This run uses the ASAP7 PDK with modified .lib files. The gates' delay, capacitance and power values were changed, so the results differ from those of the original ASAP7. The other PDK files (.lef, .gds, wire RC) are unchanged.

===== config.mk =====
export PLATFORM = asap7
export DESIGN_NAME = delay_corr_window_sum
export DESIGN_NICKNAME = d
export VERILOG_FILES = /design/src/rtl/delay_corr_window_sum.sv
export SDC_FILE = /design/constraint.sdc
export NUM_CORES = 1
export LEC_CHECK = 0
export BUFFER_PORTS_ARGS = -buffer_cell BUFx2_ASAP7_75t_R
export CORE_ASPECT_RATIO = 0.8
export CORE_MARGIN = 0.75
export CORE_UTILIZATION = 53
export CORNER = WC
export DETAILED_ROUTE_END_ITERATION = 8
export PLACE_DENSITY = 0.8
export SLEW_MARGIN = 20
export SYNTH_ARGS = -nofsm -noshare
export SYNTH_HDL_FRONTEND = slang
export SYNTH_SLANG_ARGS = --single-unit
export TNS_END_PERCENT = 20
export WC_NLDM_LIB_FILES = /design/modified/asap7sc7p5t_AO_RVT_SS_nldm_211120.lib /design/modified/asap7sc7p5t_INVBUF_RVT_SS_nldm_220122.lib /design/modified/asap7sc7p5t_OA_RVT_SS_nldm_211120.lib /design/modified/asap7sc7p5t_SIMPLE_RVT_SS_nldm_211120.lib /design/modified/asap7sc7p5t_SEQ_RVT_SS_nldm_220123.lib

===== constraint.sdc =====
# times in ps, capacitances in fF
create_clock -name Clk -period 990 [get_ports Clk]
set_input_delay 99 -clock Clk [delete_from_list [all_inputs] [get_ports Clk]]
set_output_delay 99 -clock Clk [all_outputs]
set_load 1 [all_outputs]

===== src/rtl/delay_corr_window_sum.sv =====
// Sliding-window complex accumulator: running sum of the last WIN accepted
// correlation products, one-cycle latency, synchronous flush via Clear.
module delay_corr_window_sum #(
  parameter int WIN = 16,
  parameter int DW  = 16,
  parameter int SW  = 20
) (
  input  logic          Clk,
  input  logic          Rst,
  input  logic          InputEnable,
  input  logic [DW-1:0] DataInRe,
  input  logic [DW-1:0] DataInIm,
  input  logic          Clear,
  output logic          OutputEnable,
  output logic [SW-1:0] DataOutRe,
  output logic [SW-1:0] DataOutIm,
  output logic          WindowFull
);

  localparam int PW = (WIN > 1) ? $clog2(WIN) : 1;
  localparam int FW = $clog2(WIN + 1);
  localparam logic [PW-1:0] PTR_LAST = PW'(WIN - 1);
  localparam logic [FW-1:0] FILL_MAX = FW'(WIN);

  function automatic logic [SW-1:0] sext(input logic [DW-1:0] x);
    return {{(SW-DW){x[DW-1]}}, x};
  endfunction

  logic [DW-1:0] mem_re_q [WIN];
  logic [DW-1:0] mem_im_q [WIN];

  logic [PW-1:0] wp_q, wp_d, widx;
  logic [FW-1:0] fill_q, fill_d;
  logic [SW-1:0] sum_re_q, sum_re_d, sum_im_q, sum_im_d;
  logic [SW-1:0] base_re, base_im, old_re, old_im;
  logic          oe_q, oe_d, full_q, full_d;
  logic [SW-1:0] out_re_q, out_re_d, out_im_q, out_im_d;

  // Clear with a sample present restarts the window at slot 0 holding only that sample.
  always_comb begin
    wp_d     = wp_q;
    fill_d   = fill_q;
    sum_re_d = sum_re_q;
    sum_im_d = sum_im_q;
    full_d   = full_q;
    oe_d     = 1'b0;
    out_re_d = '0;
    out_im_d = '0;
    widx     = Clear ? '0 : wp_q;
    base_re  = Clear ? '0 : sum_re_q;
    base_im  = Clear ? '0 : sum_im_q;
    old_re   = '0;
    old_im   = '0;
    if (!Clear && fill_q == FILL_MAX) begin
      old_re = sext(mem_re_q[wp_q]);
      old_im = sext(mem_im_q[wp_q]);
    end
    if (Clear) begin
      wp_d     = '0;
      fill_d   = '0;
      sum_re_d = '0;
      sum_im_d = '0;
      full_d   = 1'b0;
    end
    if (InputEnable) begin
      sum_re_d = base_re + sext(DataInRe) - old_re;
      sum_im_d = base_im + sext(DataInIm) - old_im;
      wp_d     = (widx == PTR_LAST) ? '0 : widx + PW'(1);
      if (Clear)
        fill_d = FW'(1);
      else if (fill_q != FILL_MAX)
        fill_d = fill_q + FW'(1);
      full_d   = (fill_d == FILL_MAX);
      oe_d     = 1'b1;
      out_re_d = sum_re_d;
      out_im_d = sum_im_d;
    end
  end

  always_ff @(posedge Clk or posedge Rst) begin
    if (Rst) begin
      wp_q     <= '0;
      fill_q   <= '0;
      sum_re_q <= '0;
      sum_im_q <= '0;
      full_q   <= 1'b0;
      oe_q     <= 1'b0;
      out_re_q <= '0;
      out_im_q <= '0;
    end else begin
      wp_q     <= wp_d;
      fill_q   <= fill_d;
      sum_re_q <= sum_re_d;
      sum_im_q <= sum_im_d;
      full_q   <= full_d;
      oe_q     <= oe_d;
      out_re_q <= out_re_d;
      out_im_q <= out_im_d;
    end
  end

  // Sample storage needs no reset: stale entries are masked until the fill count saturates.
  always_ff @(posedge Clk) begin
    if (InputEnable) begin
      mem_re_q[widx] <= DataInRe;
      mem_im_q[widx] <= DataInIm;
    end
  end

  assign OutputEnable = oe_q;
  assign DataOutRe    = out_re_q;
  assign DataOutIm    = out_im_q;
  assign WindowFull   = full_q;

endmodule

===== asap7_excerpts/config.mk =====
# Excerpt of asap7/config.mk
# The design's config.mk overrides what is set with ?=.
export DONT_USE_CELLS          = *x1p*_ASAP7* *xp*_ASAP7*
export DONT_USE_CELLS          += SDF* ICG*
export MIN_ROUTING_LAYER       ?= M2
export MIN_CLK_ROUTING_LAYER   ?= M4
export MAX_ROUTING_LAYER       ?= M7

===== asap7_excerpts/tech.lef =====
# Excerpt of asap7/lef/asap7_tech_1x_201209.lef
LAYER M2
  TYPE ROUTING ;
  DIRECTION HORIZONTAL ;
  WIDTH 0.018 ;
  PITCH 0.045 0.036 ;
END M2
LAYER M3
  TYPE ROUTING ;
  DIRECTION VERTICAL ;
  PITCH 0.036 ;
  WIDTH 0.018 ;
END M3
LAYER M4
  TYPE ROUTING ;
  DIRECTION HORIZONTAL ;
  PITCH 0.048 ;
  WIDTH 0.024 ;
END M4
LAYER M5
  TYPE ROUTING ;
  DIRECTION VERTICAL ;
  PITCH 0.048 ;
  WIDTH 0.024 ;
END M5
LAYER M6
  TYPE ROUTING ;
  DIRECTION HORIZONTAL ;
  PITCH 0.064 ;
  WIDTH 0.032 ;
END M6
LAYER M7
  TYPE ROUTING ;
  DIRECTION VERTICAL ;
  PITCH 0.064 ;
  WIDTH 0.032 ;
  TYPE ROUTING ;
  DIRECTION VERTICAL ;
END M7
# Excerpt of asap7/lef/asap7sc7p5t_28_R_1x_220121a.lef
SITE asap7sc7p5t
  CLASS CORE ;
  SIZE 0.054 BY 0.270 ;
END asap7sc7p5t

===== asap7_excerpts/setRC.tcl =====
# Excerpt of asap7/setRC.tcl
# Resistance in kohm and capacitance in fF, per um of wire. Final timing uses extracted values instead.
set_layer_rc -layer M2 -resistance 4.62311E-02 -capacitance 1.84542E-01
set_layer_rc -layer M3 -resistance 3.63251E-02 -capacitance 1.53955E-01
set_layer_rc -layer M4 -resistance 2.03083E-02 -capacitance 1.89434E-01
set_layer_rc -layer M5 -resistance 1.93005E-02 -capacitance 1.71593E-01
set_layer_rc -layer M6 -resistance 1.18619E-02 -capacitance 1.76146E-01
set_layer_rc -layer M7 -resistance 1.25311E-02 -capacitance 1.47030E-01
set_wire_rc -signal -resistance 3.23151E-02 -capacitance 1.73323E-01
set_wire_rc -clock -resistance 5.13971E-02 -capacitance 1.44549E-01

===== asap7_excerpts/modified/cells.lib =====
/* Modified .lib (not the original ASAP7 values) */
/* Excerpt of the modified library that the flow read. Cells: for some kinds of gate, the type with
   the most total area after synthesis of the first run. Some cells of the worst setup path after
   synthesis of the first run are included. Some of that path's arcs have their delay table, with
   only the index points near the path's slews and loads. Of an arc's conditions, only those that
   set its delay on the path are kept. The other tables are samples, cut to their first index
   points. All files have the units and conditions of the first. Everything else is left out. */
/* /design/modified/asap7sc7p5t_AO_RVT_SS_nldm_211120.lib (modified) */
library (asap7sc7p5t_AO_RVT_SS_nldm_211120) {
  delay_model : table_lookup;
  capacitive_load_unit (1,ff);
  leakage_power_unit : "1pW";
  time_unit : "1ps";
  voltage_unit : "1V";
  nom_voltage : 0.63;
  lu_table_template (delay_template_7x7_x1) {
    variable_1 : input_net_transition;
    variable_2 : total_output_net_capacitance;
  }
  power_lut_template (power_template_7x7_x1) {
    variable_1 : input_transition_time;
    variable_2 : total_output_net_capacitance;
  }
  cell (AO21x1_ASAP7_75t_R) {
    area : 0.08748;
    leakage_power () {
      value : 2122.11;
    }
    pin (Y) {
      direction : output;
      function : "(A1 * A2) + (B)";
      timing () {
        related_pin : "A2";
        timing_sense : positive_unate;
        timing_type : combinational;
        cell_fall (delay_template_7x7_x1) {
          index_1 ("10, 20, 40");
          index_2 ("0.72, 1.44, 2.88");
          values ( \
            "19.975, 23.0474, 28.3307", \
            "21.9099, 24.9751, 30.2721", \
            "25.763, 28.7876, 34.0984" \
          );
        }
      }
      internal_power () {
        related_pin : "B";
        when : "(!A1 * !A2)";
        rise_power (power_template_7x7_x1) {
          index_1 ("5, 10, 20");
          index_2 ("0.72, 1.44, 2.88");
          values ( \
            "0.078439, 0.0810122, 0.0829787", \
            "0.0761669, 0.0788396, 0.080992", \
            "0.0719894, 0.0743542, 0.077032" \
          );
        }
      }
    }
    pin (A1) {
      direction : input;
      capacitance : 0.43733;
    }
    pin (A2) {
      direction : input;
      capacitance : 0.449014;
    }
    pin (B) {
      direction : input;
      capacitance : 0.44977;
    }
  }
}
/* /design/modified/asap7sc7p5t_INVBUF_RVT_SS_nldm_220122.lib (modified) */
library (asap7sc7p5t_INVBUF_RVT_SS_nldm_211120) {
  lu_table_template (delay_template_7x7_x1) {
    variable_1 : input_net_transition;
    variable_2 : total_output_net_capacitance;
  }
  cell (BUFx2_ASAP7_75t_R) {
    area : 0.0729;
    leakage_power () {
      value : 2753.41;
    }
    pin (Y) {
      direction : output;
      function : "A";
    }
    pin (A) {
      direction : input;
      capacitance : 0.48624;
    }
  }
  cell (BUFx3_ASAP7_75t_R) {
    area : 0.08748;
    pin (Y) {
      direction : output;
      function : "A";
      timing () {
        related_pin : "A";
        timing_sense : positive_unate;
        timing_type : combinational;
        cell_rise (delay_template_7x7_x1) {
          index_1 ("10, 20, 40, 80");
          index_2 ("2.88, 5.76, 11.52, 23.04");
          values ( \
            "26.3294, 32.8324, 45.1058, 69.17", \
            "29.9508, 36.4447, 48.7139, 72.7808", \
            "36.4968, 42.9616, 55.222, 79.3214", \
            "46.0587, 52.6943, 65.0484, 89.0618" \
          );
        }
      }
    }
    pin (A) {
      direction : input;
      capacitance : 0.564199;
    }
  }
  cell (INVx1_ASAP7_75t_R) {
    area : 0.04374;
    leakage_power () {
      value : 565.726;
    }
    pin (Y) {
      direction : output;
      function : "!A";
      timing () {
        related_pin : "A";
        timing_sense : negative_unate;
        timing_type : combinational;
        cell_rise (delay_template_7x7_x1) {
          index_1 ("5, 10");
          index_2 ("0.72, 1.44");
          values ( \
            "10.6316, 15.6469", \
            "12.5249, 17.5749" \
          );
        }
      }
    }
    pin (A) {
      direction : input;
      capacitance : 0.596129;
    }
  }
}
/* /design/modified/asap7sc7p5t_OA_RVT_SS_nldm_211120.lib (modified) */
library (asap7sc7p5t_OA_RVT_SS_nldm_211120) {
  lu_table_template (delay_template_7x7_x1) {
    variable_1 : input_net_transition;
    variable_2 : total_output_net_capacitance;
  }
  cell (OA211x2_ASAP7_75t_R) {
    area : 0.11664;
    leakage_power () {
      value : 1571.3;
    }
    pin (Y) {
      direction : output;
      function : "(A1 * B * C) + (A2 * B * C)";
    }
    pin (A1) {
      direction : input;
      capacitance : 0.393691;
    }
    pin (A2) {
      direction : input;
      capacitance : 0.418821;
    }
    pin (B) {
      direction : input;
      capacitance : 0.3175;
    }
    pin (C) {
      direction : input;
      capacitance : 0.326386;
    }
  }
  cell (OAI21x1_ASAP7_75t_R) {
    area : 0.11664;
    pin (Y) {
      direction : output;
      function : "(!A1 * !A2) + (!B)";
      timing () {
        related_pin : "B";
        timing_sense : negative_unate;
        timing_type : combinational;
        when : "(!A1 * A2)";
        cell_fall (delay_template_7x7_x1) {
          index_1 ("5, 10, 20");
          index_2 ("0.72, 1.44");
          values ( \
            "6.84918, 8.81856", \
            "7.7736, 9.75858", \
            "9.76986, 11.773" \
          );
        }
      }
    }
    pin (A1) {
      direction : input;
      capacitance : 0.894569;
    }
    pin (A2) {
      direction : input;
      capacitance : 0.760699;
    }
    pin (B) {
      direction : input;
      capacitance : 1.01578;
    }
  }
}
/* /design/modified/asap7sc7p5t_SIMPLE_RVT_SS_nldm_211120.lib (modified) */
library (asap7sc7p5t_SIMPLE_RVT_SS_nldm_211120) {
  lu_table_template (delay_template_7x7_x1) {
    variable_1 : input_net_transition;
    variable_2 : total_output_net_capacitance;
  }
  power_lut_template (power_template_7x7_x1) {
    variable_1 : input_transition_time;
    variable_2 : total_output_net_capacitance;
  }
  cell (AND2x2_ASAP7_75t_R) {
    area : 0.08748;
    leakage_power () {
      value : 2823.07;
    }
    pin (Y) {
      direction : output;
      function : "(A * B)";
    }
    pin (A) {
      direction : input;
      capacitance : 0.398271;
    }
    pin (B) {
      direction : input;
      capacitance : 0.436445;
    }
  }
  cell (AND4x1_ASAP7_75t_R) {
    area : 0.10206;
    pin (Y) {
      direction : output;
      function : "(A * B * C * D)";
      timing () {
        related_pin : "D";
        timing_sense : positive_unate;
        timing_type : combinational;
        cell_fall (delay_template_7x7_x1) {
          index_1 ("10, 20, 40");
          index_2 ("0.72, 1.44");
          values ( \
            "22.7213, 26.4365", \
            "25.915, 29.638", \
            "31.9604, 35.7122" \
          );
        }
      }
    }
    pin (A) {
      direction : input;
      capacitance : 0.492224;
    }
    pin (B) {
      direction : input;
      capacitance : 0.454737;
    }
    pin (C) {
      direction : input;
      capacitance : 0.451505;
    }
    pin (D) {
      direction : input;
      capacitance : 0.468568;
    }
  }
  cell (FAx1_ASAP7_75t_R) {
    area : 0.20412;
    leakage_power () {
      value : 2902.81;
    }
    pin (CON) {
      direction : output;
      function : "(!A * !B) + (!A * !CI) + (!B * !CI)";
    }
    pin (SN) {
      direction : output;
      function : "(A * B * !CI) + (A * !B * CI) + (!A * B * CI) + (!A * !B * !CI)";
    }
    pin (A) {
      direction : input;
      capacitance : 1.44602;
    }
    pin (B) {
      direction : input;
      capacitance : 1.5822;
    }
    pin (CI) {
      direction : input;
      capacitance : 1.20065;
    }
  }
  cell (MAJx2_ASAP7_75t_R) {
    area : 0.13122;
    pin (Y) {
      direction : output;
      function : "(A * B) + (A * C) + (B * C)";
      timing () {
        related_pin : "C";
        timing_sense : positive_unate;
        timing_type : combinational;
        when : "(!A * B)";
        cell_fall (delay_template_7x7_x1) {
          index_1 ("10, 20, 40");
          index_2 ("1.44, 2.88");
          values ( \
            "41.3204, 46.6124", \
            "44.2118, 49.4899", \
            "49.3848, 54.6535" \
          );
        }
      }
    }
    pin (A) {
      direction : input;
      capacitance : 0.478057;
    }
    pin (B) {
      direction : input;
      capacitance : 0.899758;
    }
    pin (C) {
      direction : input;
      capacitance : 0.759054;
    }
  }
  cell (NAND2x1_ASAP7_75t_R) {
    area : 0.08748;
    leakage_power () {
      value : 938.308;
    }
    pin (Y) {
      direction : output;
      function : "(!A) + (!B)";
      timing () {
        related_pin : "A";
        timing_sense : negative_unate;
        timing_type : combinational;
        cell_rise (delay_template_7x7_x1) {
          index_1 ("5, 10");
          index_2 ("0.72, 1.44");
          values ( \
            "10.4164, 13.7193", \
            "11.5605, 14.8918" \
          );
        }
      }
    }
    pin (A) {
      direction : input;
      capacitance : 0.832409;
    }
    pin (B) {
      direction : input;
      capacitance : 0.832;
    }
  }
  cell (NOR2x1_ASAP7_75t_R) {
    area : 0.08748;
    leakage_power () {
      value : 1501.31;
    }
    pin (Y) {
      direction : output;
      function : "(!A * !B)";
      timing () {
        related_pin : "A";
        timing_sense : negative_unate;
        timing_type : combinational;
        cell_rise (delay_template_7x7_x1) {
          index_1 ("5, 10, 20");
          index_2 ("0.72, 1.44, 2.88");
          values ( \
            "9.34295, 12.4585, 18.6216", \
            "10.4365, 13.5751, 19.7636", \
            "12.3295, 15.4916, 21.7177" \
          );
        }
      }
      internal_power () {
        related_pin : "B";
        rise_power (power_template_7x7_x1) {
          index_1 ("5, 10, 20");
          index_2 ("0.72, 1.44");
          values ( \
            "0.119972, 0.121718", \
            "0.116756, 0.11885", \
            "0.114161, 0.115864" \
          );
        }
      }
    }
    pin (A) {
      direction : input;
      capacitance : 0.864989;
    }
    pin (B) {
      direction : input;
      capacitance : 0.879202;
    }
  }
  cell (OR2x2_ASAP7_75t_R) {
    area : 0.08748;
    pin (Y) {
      direction : output;
      function : "(A) + (B)";
      timing () {
        related_pin : "B";
        timing_sense : positive_unate;
        timing_type : combinational;
        cell_fall (delay_template_7x7_x1) {
          index_1 ("40, 80, 160");
          index_2 ("1.44, 2.88");
          values ( \
            "49.9902, 55.7543", \
            "60.9739, 66.9959", \
            "75.491, 81.8527" \
          );
        }
      }
    }
    pin (A) {
      direction : input;
      capacitance : 0.350045;
    }
    pin (B) {
      direction : input;
      capacitance : 0.360248;
    }
  }
  cell (OR3x1_ASAP7_75t_R) {
    area : 0.08748;
    leakage_power () {
      value : 865.253;
    }
    pin (Y) {
      direction : output;
      function : "(A) + (B) + (C)";
    }
    pin (A) {
      direction : input;
      capacitance : 0.406392;
    }
    pin (B) {
      direction : input;
      capacitance : 0.378068;
    }
    pin (C) {
      direction : input;
      capacitance : 0.378454;
    }
  }
  cell (TIEHIx1_ASAP7_75t_R) {
    area : 0.04374;
    leakage_power () {
      value : 1.27523;
    }
    pin (H) {
      direction : output;
      function : "1";
    }
  }
  cell (XOR2x2_ASAP7_75t_R) {
    area : 0.16038;
    leakage_power () {
      value : 2435.73;
    }
    pin (Y) {
      direction : output;
      function : "(A * !B) + (!A * B)";
      timing () {
        related_pin : "A";
        timing_sense : positive_unate;
        timing_type : combinational;
        when : "!B";
        cell_rise (delay_template_7x7_x1) {
          index_1 ("5, 10, 20");
          index_2 ("1.44, 2.88");
          values ( \
            "23.0016, 27.2531", \
            "24.0158, 28.2582", \
            "25.763, 30.0052" \
          );
        }
      }
    }
    pin (A) {
      direction : input;
      capacitance : 0.847255;
    }
    pin (B) {
      direction : input;
      capacitance : 0.901156;
    }
  }
}
/* /design/modified/asap7sc7p5t_SEQ_RVT_SS_nldm_220123.lib (modified) */
library (asap7sc7p5t_SEQ_RVT_SS_nldm_220123) {
  lu_table_template (delay_template_7x7) {
    variable_1 : input_net_transition;
    variable_2 : total_output_net_capacitance;
  }
  power_lut_template (passive_power_template_7x1) {
    variable_1 : input_transition_time;
  }
  cell (DFFASRHQNx1_ASAP7_75t_R) {
    area : 0.37908;
    pin (QN) {
      direction : output;
      function : "IQN";
      timing () {
        related_pin : "CLK";
        timing_sense : non_unate;
        timing_type : rising_edge;
        cell_rise (delay_template_7x7) {
          index_1 ("5, 10");
          index_2 ("1.44, 2.88");
          values ( \
            "90.2253, 104.786", \
            "92.2305, 106.787" \
          );
        }
      }
    }
    pin (CLK) {
      direction : input;
      capacitance : 0.316807;
    }
    pin (D) {
      direction : input;
      capacitance : 0.385302;
    }
    pin (RESETN) {
      direction : input;
      capacitance : 0.513938;
    }
    pin (SETN) {
      direction : input;
      capacitance : 0.749279;
    }
    ff (IQN,IQNN) {
      clear : "!SETN";
      clocked_on : "CLK";
      next_state : "!D";
      preset : "!RESETN";
    }
  }
  cell (DFFHQNx1_ASAP7_75t_R) {
    area : 0.2916;
    leakage_power () {
      value : 2329.7;
    }
    pin (QN) {
      direction : output;
      function : "IQN";
    }
    pin (CLK) {
      direction : input;
      capacitance : 0.326046;
      internal_power () {
        when : "(!D * !QN)";
        fall_power (passive_power_template_7x1) {
          index_1 ("5, 10");
          values ( \
            "0.275294, 0.274011" \
          );
        }
      }
    }
    pin (D) {
      direction : input;
      capacitance : 0.38305;
    }
    ff (IQN,IQNN) {
      clocked_on : "CLK";
      next_state : "!D";
    }
  }
}

The following results are with the modified .lib, not the original.
## Word level (Yosys, flattened, before mapping)

Memories as Yosys holds them, arrays and structs flattened.
Cells that the tools add are included.

| cells by class | value |
|---|---|
| muxes and demuxes | 20 |
| reductions and logical operators | 3 |
| add/subtract/negate cells | 6 |
| equality and inequality tests | 4 |

Operators by type and width:

| kind | count |
|---|---|
| 2-to-1 mux 20 bit | 8 |
| adder 20 bit | 2 |
| subtractor 20 bit | 2 |
| 2-to-1 mux 5 bit | 5 |
| 2-to-1 mux 4 bit | 3 |
| equality test 5 bit (second input constant) | 2 |
| adder 5 x 1 -> 5 bit (second input constant) | 1 |
| inequality test 5 bit (second input constant) | 1 |
| adder 4 x 1 -> 4 bit (second input constant) | 1 |
| equality test 4 bit (second input constant) | 1 |
| 2-to-1 mux 1 bit | 4 |
| nonzero test 2 bit | 1 |
| logical AND 1 bit | 1 |
| logical NOT 1 bit | 1 |

| word-level totals | value |
|---|---|
| flip-flop bits (word level) | 91 |
| input bits | 36 |
| memory bits (writable) | 512 |
| logic and storage cells | 43 |
| memories | 2 |

Memory list:

| name | words | bits a word | read ports | clocked after Yosys merged registers in | wr ports | RTL line | source |
|---|---|---|---|---|---|---|---|
| mem_im_q | 16 | 16 | 1 | 0 | 1 | 30 | `logic [DW-1:0] mem_im_q [WIN];` |
| mem_re_q | 16 | 16 | 1 | 0 | 1 | 29 | `logic [DW-1:0] mem_re_q [WIN];` |

## Depth between registers and ports, before layout

Gate-level depths: netlist of the first run.

| logic depth | value |
|---|---|
| depth in word-level cells | 6 |
| mapped depth | 23 |
| gate-level depth less buffers | 17 |

## Worst setup path after synthesis of the first run

No wires, ideal clock.

| timing | value |
|---|---|
| kind | register to register |
| from | register wp_q[1] |
| to | register sum_re_q[19] |
| clock period less this slack | 1,014.2 ps |
| setup slack | -24.2 ps |
| arrival | 1,002.4 ps |
| cell stages (with the launch flop) | 22 |
| buffers on the path | 8 |
| data required time | 978.2 ps |
| library setup time | 11.8 ps |
| cells stage by stage | DFFASRHQNx1 > BUFx3 > BUFx3 > BUFx3 > BUFx3 > BUFx2 > BUFx2 > BUFx2 > OA21x2 > OAI21x1 > OA211x2 > OAI21x1 > FAx1 > OR2x2 > MAJx2 > MAJx2 > AO21x1 > OR4x1 > AND4x1 > OA211x2 > OR4x1 > BUFx2 |

| on the way | value |
|---|---|
| longest elaborated chain between the ends | 4 |

RTL lines:

| element | RTL line | source |
|---|---|---|
| from (decl) | 32 | `logic [PW-1:0] wp_q, wp_d, widx;` |
| from (signal assigned) | 91 | `wp_q <= wp_d;` |
| memory read (16 x 16 bit) | - |  |
| 2-to-1 mux 20 bit | 54 | `if (!Clear && fill_q == FILL_MAX) begin` |
| subtractor 20 bit | 66 | `sum_re_d = base_re + sext(DataInRe) - old_re;` |
| 2-to-1 mux 20 bit | 65 | `if (InputEnable) begin` |
| net sum_re_d[19] | 34 | `logic [SW-1:0] sum_re_q, sum_re_d, sum_im_q, sum_im_d;` |
| to (signal assigned) | 93 | `sum_re_q <= sum_re_d;` |
| to (decl) | 34 |  |

The timed path passes the listed nets, and every way through them passes these cells.
A chain may end at the register's enable or synchronous reset.

## Final worst setup path of the first run

| timing | value |
|---|---|
| from | register wp_q[0] |
| to | register sum_re_q[19] |

| on the way | value |
|---|---|
| longest elaborated chain between the ends | 4 |

RTL lines:

| element | RTL line |
|---|---|
| memory read (16 x 16 bit) | - |
| 2-to-1 mux 20 bit | 54 |
| subtractor 20 bit | 66 |
| 2-to-1 mux 20 bit | 65 |

No other way between the ends.

## The excerpt's cells in the synthesized netlist of the first run

Instances and area:

| cell type | count | total area (um^2) |
|---|---|---|
| DFFHQNx1 | 512 | 149.299 |
| AO21x1 | 658 | 57.562 |
| NOR2x1 | 560 | 48.989 |
| DFFASRHQNx1 | 91 | 34.496 |
| OA211x2 | 208 | 24.261 |
| BUFx2 | 287 | 20.922 |
| NAND2x1 | 211 | 18.458 |
| AND2x2 | 151 | 13.209 |
| OAI21x1 | 105 | 12.247 |
| INVx1 | 266 | 11.635 |
| OR3x1 | 107 | 9.360 |
| FAx1 | 38 | 7.757 |
| XOR2x2 | 41 | 6.576 |
| MAJx2 | 23 | 3.018 |
| OR2x2 | 29 | 2.537 |
| AND4x1 | 12 | 1.225 |
| BUFx3 | 9 | 0.787 |
| TIEHIx1 | 1 | 0.044 |
| other types (24) | 216 | 25.544 |
| all cells | 3,525 | 447.927 |

## Slew, load and delay along the worst setup path after synthesis of the first run

No wires, ideal clock.

| launch | value |
|---|---|
| kind | register to register |
| clock arrival at the launching flip-flop | 0.0 ps |

Arc by arc:

| cell type | timing arc | transitions | slew at the input (ps) | load capacitance (fF) | arc delay (ps) | arrival at the output (ps) |
|---|---|---|---|---|---|---|
| DFFASRHQNx1 | CLK -> QN | rise -> rise | 0.0 | 2.83 | 102.2 | 102.2 |
| BUFx3 | A -> Y | rise -> rise | 66.3 | 5.28 | 48.3 | 150.5 |
| BUFx3 | A -> Y | rise -> rise | 31.5 | 5.28 | 39.1 | 189.6 |
| BUFx3 | A -> Y | rise -> rise | 30.5 | 6.93 | 42.4 | 232.0 |
| BUFx3 | A -> Y | rise -> rise | 37.8 | 5.16 | 40.9 | 272.9 |
| BUFx2 | A -> Y | rise -> rise | 30.1 | 5.21 | 45.0 | 317.9 |
| BUFx2 | A -> Y | rise -> rise | 41.3 | 4.10 | 45.1 | 363.0 |
| BUFx2 | A -> Y | rise -> rise | 34.2 | 4.42 | 43.9 | 406.8 |
| OA21x2 | A1 -> Y | rise -> rise | 36.2 | 1.01 | 23.3 | 430.1 |
| OAI21x1 | B -> Y | rise -> fall | 10.0 | 0.32 | 6.7 | 436.8 |
| OA211x2 | C -> Y | fall -> fall | 11.1 | 0.89 | 32.9 | 469.7 |
| OAI21x1 | A1 -> Y | fall -> rise | 13.0 | 1.20 | 12.3 | 482.0 |
| FAx1 | CI -> SN | rise -> fall | 17.6 | 2.93 | 123.1 | 605.1 |
| OR2x2 | B -> Y | fall -> fall | 93.4 | 0.76 | 60.5 | 665.6 |
| MAJx2 | C -> Y | fall -> fall | 19.2 | 1.70 | 44.9 | 710.6 |
| MAJx2 | C -> Y | fall -> fall | 21.3 | 0.45 | 40.9 | 751.5 |
| AO21x1 | A2 -> Y | fall -> fall | 15.5 | 1.86 | 25.7 | 777.2 |
| OR4x1 | D -> Y | fall -> fall | 17.5 | 1.74 | 75.1 | 852.3 |
| AND4x1 | D -> Y | fall -> fall | 36.6 | 0.31 | 28.8 | 881.1 |
| OA211x2 | B -> Y | fall -> fall | 8.7 | 0.75 | 30.6 | 911.7 |
| OR4x1 | C -> Y | fall -> fall | 12.6 | 0.49 | 61.3 | 973.0 |
| BUFx2 | A -> Y | fall -> fall | 22.1 | 0.38 | 29.4 | 1,002.4 |

| at the end point | value |
|---|---|
| arrival | 1,002.4 ps |
| data required time | 978.2 ps |
| setup slack | -24.2 ps |

The following results are with the modified .lib, not the original.
==> results_dict.tcl, run 1 <==
set metrics [dict create \
    grt-ovfl-total 0 \
    rsz0062_at_grt "false" \
    first_global_vias 26300 \
    htreeDepth 1 \
    syn-cell-area_um2 448 \
    r2r_cells 15 \
    yosysSeqAreaShare_pct 41.0 \
    stdcell_count 3750 \
    cts_tree "done" \
    std_cell_rows 96 \
    grt_use_total_pct 11.4 \
    worstHoldEndpoint "mem_re_q[10][12]" \
    fillers 4195 \
    avgViaCountPerCell 7.94 \
    worst-setup-path-type "reg2reg" \
    irDropWorstVdd_mv 1.81 \
    drive_gt1_share_pct 21.4 \
    max-slew-margin-rel_pct 27.7 \
    p_leak_nw 4990 \
    gp_congestion 0.561 \
    crit_path_max_incr_delay_ps 182 \
    seq_area_um2 184 \
    setup_tns_ps 0 \
    grt_pass1_wl_mm 14.0 \
    dr.pass1.iters 4 \
    cp_slowest_cell "FAx1" \
    cts_buffers 29 \
    dr.first_iter.drc_count 717 \
    worstSkewPairLatency_ps 140 \
    port_buffers 77 \
    pre_cts_ws_ps 59.3 \
    mostFrequentLayoutCells "AO21x1 (658), NOR2x1 (560), DFFHQNx1 (512)" \
    finalCritPeriodShare_pct 95.1 \
    fmax_ghz 1.06 \
    synth_cells 3525 \
    multi_input_area_um2 230 \
    nNetsFinal 3562 \
    drc 0 \
    drv_slew 0 \
    hp-class "in2reg" \
    final_common_cell "AO21x1" \
    antenna_cells 0 \
    required_ps 1117 \
    initial_core_util_pct 53.2 \
    synth_seq_cells 603 \
    path_cells "BUFx6f > BUFx3 > AND2x2 > AO21x1 > OA21x2 > OAI21x1 > OA211x2 > OAI21x1 > FAx1 > MAJx2 > AO21x1 > OR4x1 > AND4x1 > OA211x2 > OR4x1" \
    syn_avg_cell_area_um2 0.127 \
    dpl.hpwl_mm 5.54 \
    design.portCount 78 \
    finClkSkew_ps 15.6 \
    clk_path_buf_depth 3 \
    cp_max_fo 63 \
    utilization_pct 54.7 \
    finalCriticalPeriod_ps 942 \
    outcome "finished, final reports clean" \
    die_h_um 27.5 \
    synth_async_sr_flop_share_pct 15.1 \
    worstMarginPinSlew_ps 231 \
    clk_pin_slew_ps 24 \
    clock_sinks 603 \
    syn_to_final_growth_pct 2.80 \
    r2r_end "sum_re_q[19]" \
    min_from "DataInRe[12]" \
    cap_viol_max_count 0 \
    routed_wl_mm 9.09 \
    setup_ws_ps 48.3 \
    hold_viol 0 \
    crit_path_end_kind "flip-flop" \
    r2r_slack_ps 48 \
    p_per_area_nw_per_um2 2890 \
    grt_start_max_net_pins 83 \
    ant_nets 0 \
    start_kind "flip-flop" \
    setup_viol 0 \
    clock-root-buffer "BUFx8" \
    synth_flop_cell "DFFHQNx1" \
    yosys_warnings 1 \
    dieArea_um2 935 \
    core_area_um2 841 \
    ys_types 42 \
    dp.cells 3693 \
    worstHoldPathCells 2 \
    dieWidth_um 34.0 \
    critical_path_arrival_ps 1069 \
    r2r_start "wp_q[0]" \
    wire_per_inst_um 2.42 \
    vias 29800 \
]
[cell type report]
class / instances / area share [%]
multi-input combinational: 2355 / 50.0
sequential: 603 / 39.9
timing repair buffer: 141 / 2.80
inverter: 267 / 2.57
clock buffer: 39 / 2.13
tap: 241 / 1.53
tie: 91 / 0.864
clock inverter: 13 / 0.206
[report_power, final]
group / switching [mW] / internal [mW] / total (mW)
Clock: 0.159 / 0.107 / 0.267
Combinational: 0.242 / 0.304 / 0.550
Sequential: 0.0628 / 0.451 / 0.515
[through the flow]
step | total power [mW] | hold slack, ps | instance area (um2)
detailed placement | 1.07 | 89.3 | 449
floorplan | 1.01 | 78.6 | 452
finish | 1.33 | 10.1 | 460
global route | 1.38 | 1.80 | 460
CTS | 1.33 | 0.128 | 460
global placement | 1.06 | 89.0 | 449
[flip-flops by register name, indices dropped and copies added, names as in the netlist]
register      count
mem_im_q        256
mem_re_q        256
DataOutIm        20
DataOutRe        20
sum_im_q         20
sum_re_q         20
fill_q            5
wp_q              4
OutputEnable      1
WindowFull        1
[layer usage]
layer | GRT usage [%] | vias up | wire (um)
M7 | 0 | - | 0
M6 | 0 | 0 | 2
M5 | 1.31 | 4 | 148
M4 | 1.70 | 145 | 1070
M3 | 22.9 | 1818 | 4340
M2 | 29.7 | 16400 | 3530
M1 | - | 11400 | -
[worst max-delay path by stage]
stage	startpoint	endpoint	slack, ps	cells past startpoint
after global placement	wp_q[0]	sum_re_q[19]	67	15
after floorplan	wp_q[1]	sum_re_q[19]	3	20
final	wp_q[0]	sum_re_q[19]	48	15
after CTS	wp_q[0]	sum_re_q[19]	55	15
after global routing	wp_q[0]	sum_re_q[19]	23	15
after detailed placement	wp_q[0]	sum_re_q[19]	59	15
[what timing repair did]
item / 4_1_cts / 5_1_grt
hold endpoints to repair: 40 / 7
gates resized for setup: 0 / 0
setup buffers: 0 / 0
hold buffers: 2 / 1
[worst max-delay path: cells and delay by family (launching register included)]
| kind | cells | cell delay [ps] |
|---|---|---|
| adder cells (fa/ha/maj) | 2 | 258 |
| AND/OR/NAND/NOR | 4 | 206 |
| buffers and inverters | 2 | 175 |
| AO/OA/AOI/OAI | 7 | 152 |
| flip-flops | 1 | 121 |
[cell usage after synthesis, types with 2 or more instances]
master,n,area (um2)
OA211x2,208,24.3
BUFx6f,2,0.292
AO32x1,2,0.233
OA31x2,4,0.875
OR2x2,29,2.54
AND3x1,64,5.60
OAI21x1,105,12.2
BUFx3,9,0.787
NOR2x1,560,49.0
AND4x1,12,1.22
DFFASRHQNx1,91,34.5
XNOR2x2,29,4.65
DFFHQNx1,512,149
AO21x1,658,57.6
NAND3x1,7,1.12
INVx1,266,11.6
AO33x2,2,0.292
OA21x2,63,6.43
AOI211x1,4,0.700
XOR2x2,41,6.58
MAJx2,23,3.02
NAND2x1,211,18.5
OR3x1,107,9.36
NOR3x1,6,0.962
AND5x1,3,0.350
FAx1,38,7.76
OAI22x1,5,0.729
AND2x2,151,13.2
AOI21x1,5,0.583
OR4x1,10,1.02
BUFx2,287,20.9
[cell families (layout without fill, tap and decap cells)]
group                      Yosys count  count (layout)  synth area share, %
and+or+nand+nor                   1160            1160                 23.0
xor gates and xnor gates            70              70                 2.51
buffers and inverters              566             460                 7.58
adders and majority gates           61              61                 2.41
DFF                                603             603                 41.0
other                                1              91              0.00976
AOI/OAI and AO/OA                 1064            1064                 23.5
No activity file was read; power rests on OpenSTA's default activity.
==> run 2: changes to the inputs <==
--- a/config.mk
+++ b/config.mk
@@ -12,6 +12,7 @@
 export CORNER = WC
 export DETAILED_ROUTE_END_ITERATION = 8
 export PLACE_DENSITY = 0.8
+export REMOVE_ABC_BUFFERS = 1
 export SLEW_MARGIN = 20
 export SYNTH_ARGS = -nofsm -noshare
 export SYNTH_HDL_FRONTEND = slang
==> constraint.sdc (replaced) <==
# times in ps, capacitances in fF
create_clock -name Clk -period 795 [get_ports Clk]
set_input_delay 79.5 -clock Clk [delete_from_list [all_inputs] [get_ports Clk]]
set_output_delay 79.5 -clock Clk [all_outputs]
set_load 1 [all_outputs]
The following results are with the modified .lib, not the original.
==> results_dict.tcl, run 2 (synthesis results as in run 1) <==
set metrics [dict create \
    finalCritPeriodShare_pct 101 \
    finalCriticalPeriod_ps 805 \
    drv_slew 0 \
    wire_per_inst_um 2.40 \
    dp.cells 3763 \
    post_dp_cell_area_um2 456 \
    drive_gt1_share_pct 25.3 \
    drc 0 \
    setup_viol 5 \
    worstMarginPinSlew_ps 244 \
    start_kind "flip-flop" \
    std_cell_rows 96 \
    clock-root-buffer "BUFx8" \
    irDropWorstVdd_mv 2.62 \
    fin_area_um2 480 \
    dpl.hpwl_mm 6.03 \
    dr.pass1.iters 4 \
    clock_sinks 603 \
    avgViaCountPerCell 7.75 \
    grt_pass1_wl_mm 14.4 \
    vias 30500 \
    outcome "finished, violations left" \
    antenna_cells 0 \
    reg_top3 "mem_im_q x256, mem_re_q x256" \
    p_per_area_nw_per_um2 3560 \
    cap_viol_max_count 0 \
    finClkSkew_ps 16.3 \
    stdcell_count 3932 \
    max-slew-margin-rel_pct 23.7 \
    nNetsFinal 3743 \
    worstSkewPairLatency_ps 142 \
    ant_nets 0 \
    port_buffers 77 \
    dieWidth_um 34.0 \
    initial_core_util_pct 53.2 \
    routed_wl_mm 9.45 \
    clk_path_buf_depth 3 \
    p_comb_share_pct 42.9 \
    fmax_ghz 1.24 \
    required_ps 920 \
    first_global_vias 26500 \
    power_frac_clock_pct 19.7 \
    violations "negative setup slack" \
    hp-class "in2reg" \
    worst-setup-path-type "reg2reg" \
    grt_use_total_pct 11.8 \
    cts_tree "done" \
    dr_wl_m3_mm 4.40 \
    grt-ovfl-total 0 \
    critical_path_arrival_ps 929 \
    htreeDepth 1 \
    dr.first_iter.drc_count 804 \
    gp_congestion 0.570 \
    setup_ws_ps -9.77 \
    internal-power_mw 1.11 \
    hold_viol 0 \
    design.portCount 78 \
    cp_max_fo 47 \
    rsz0062_at_grt "true" \
    syn_to_final_growth_pct 7.17 \
    switchingPower_mw 0.596 \
    mostFrequentLayoutCells "AO21x1 (656), NOR2x1 (560), DFFHQNx1 (512)" \
    core_area_um2 841 \
    routedLengthm2_mm 3.70 \
    grt_start_max_net_pins 83 \
    cts_buffers 29 \
    clk_pin_slew_ps 23 \
    crit_path_end_kind "flip-flop" \
    die_h_um 27.5 \
    final_common_cell "AO21x1" \
    switching_share_pct 34.9 \
    p_leak_nw 5570 \
    dieArea_um2 935 \
    wl_m4_mm 1.22 \
    seq_power_share_pct 37.5 \
]
-- run 2: layout make-up --
type	instances	area (um2)
Fill cell	4189	361
Multi-Input combinational cell	2355	230
Sequential cell	603	184
Timing Repair Buffer	322	31.7
Inverter	267	12.0
Clock buffer	39	10.1
Tap cell	241	7.03
Tie cell	91	3.98
Clock inverter	14	1.15
-- run 2: worst paths after layout --
| path | endpoint | slack [ps] | cells after the start | from |
|---|---|---|---|---|
| max in group asynchronous | sum_im_q[4] | 569 | 7 | Rst |
| max | sum_im_q[19] | -10 | 15 | wp_q[1] |
| max reg2reg | sum_im_q[19] | -10 | 15 | wp_q[1] |
| min reg2reg | mem_im_q[6][6] | 90 | 2 | mem_im_q[6][6] |
| min in group asynchronous | DataOutRe[16] | 16 | 4 | Rst |
| min | wp_q[1] | 9 | 4 | Clear |
-- run 2: power groups by stage --
stage          Sequential (mW)  Clock (mW)  Combinational [mW]
2_1_floorplan            0.661           0               0.607
3_3_place_gp             0.652           0               0.691
3_5_place_dp             0.652           0               0.698
4_1_cts                  0.640       0.337               0.711
5_1_grt                  0.647       0.357               0.770
6_report                 0.640       0.336               0.732
-- run 2: what timing repair did --
| action | CTS | global route |
|---|---|---|
| cloned | 0 | 5 |
| setup endpoints to repair | 44 | 37 |
| hold buffers | 35 | 0 |
| pin swaps | 16 | 36 |
| resized for setup | 12 | 30 |
| setup buffers | 27 | 47 |
| hold endpoints to repair | 557 | 0 |
-- run 2: through the flow --
step	hold slack [ps]	util [%]	TNS, ps	worst slack, ps	power (mW)
finish	8.74	57.1	-25.1	-9.77	1.71
global route	3.13	57.1	-217	-22.7	1.77
CTS	3.34	56.3	-2.32	-2.32	1.69
detailed placement	89.3	54.3	-1024	-55.8	1.35
global placement	88.9	54.3	-653	-42.6	1.34
floorplan	59.1	-	-1346370	-3062	1.27
-- run 2: worst max-delay path, cell delays in order, from the launching register on --
cell,delay [ps]
DFFASRHQNx1,110
BUFx3,42
BUFx10,43
BUFx4f,53
OA211x2,29
OR3x1,49
AND3x1,25
OA21x2,28
FAx1,122
XOR2x2,57
AND2x2,34
NAND2x1,15
OR3x1,50
AND4x1,24
AO21x1,23
OR4x1,59
-- run 2: layer usage --
| metal | global-route usage [%] | part of all wire [%] | vias up |
|---|---|---|---|
| M1 | - | - | 11700 |
| M2 | 31.4 | 39 | 16700 |
| M3 | 23.1 | 47 | 1935 |
| M4 | 1.89 | 13 | 101 |
| M5 | 1.08 | 1.4 | 0 |
| M6 | 0 | 0 | 0 |
| M7 | 0 | 0 | - |
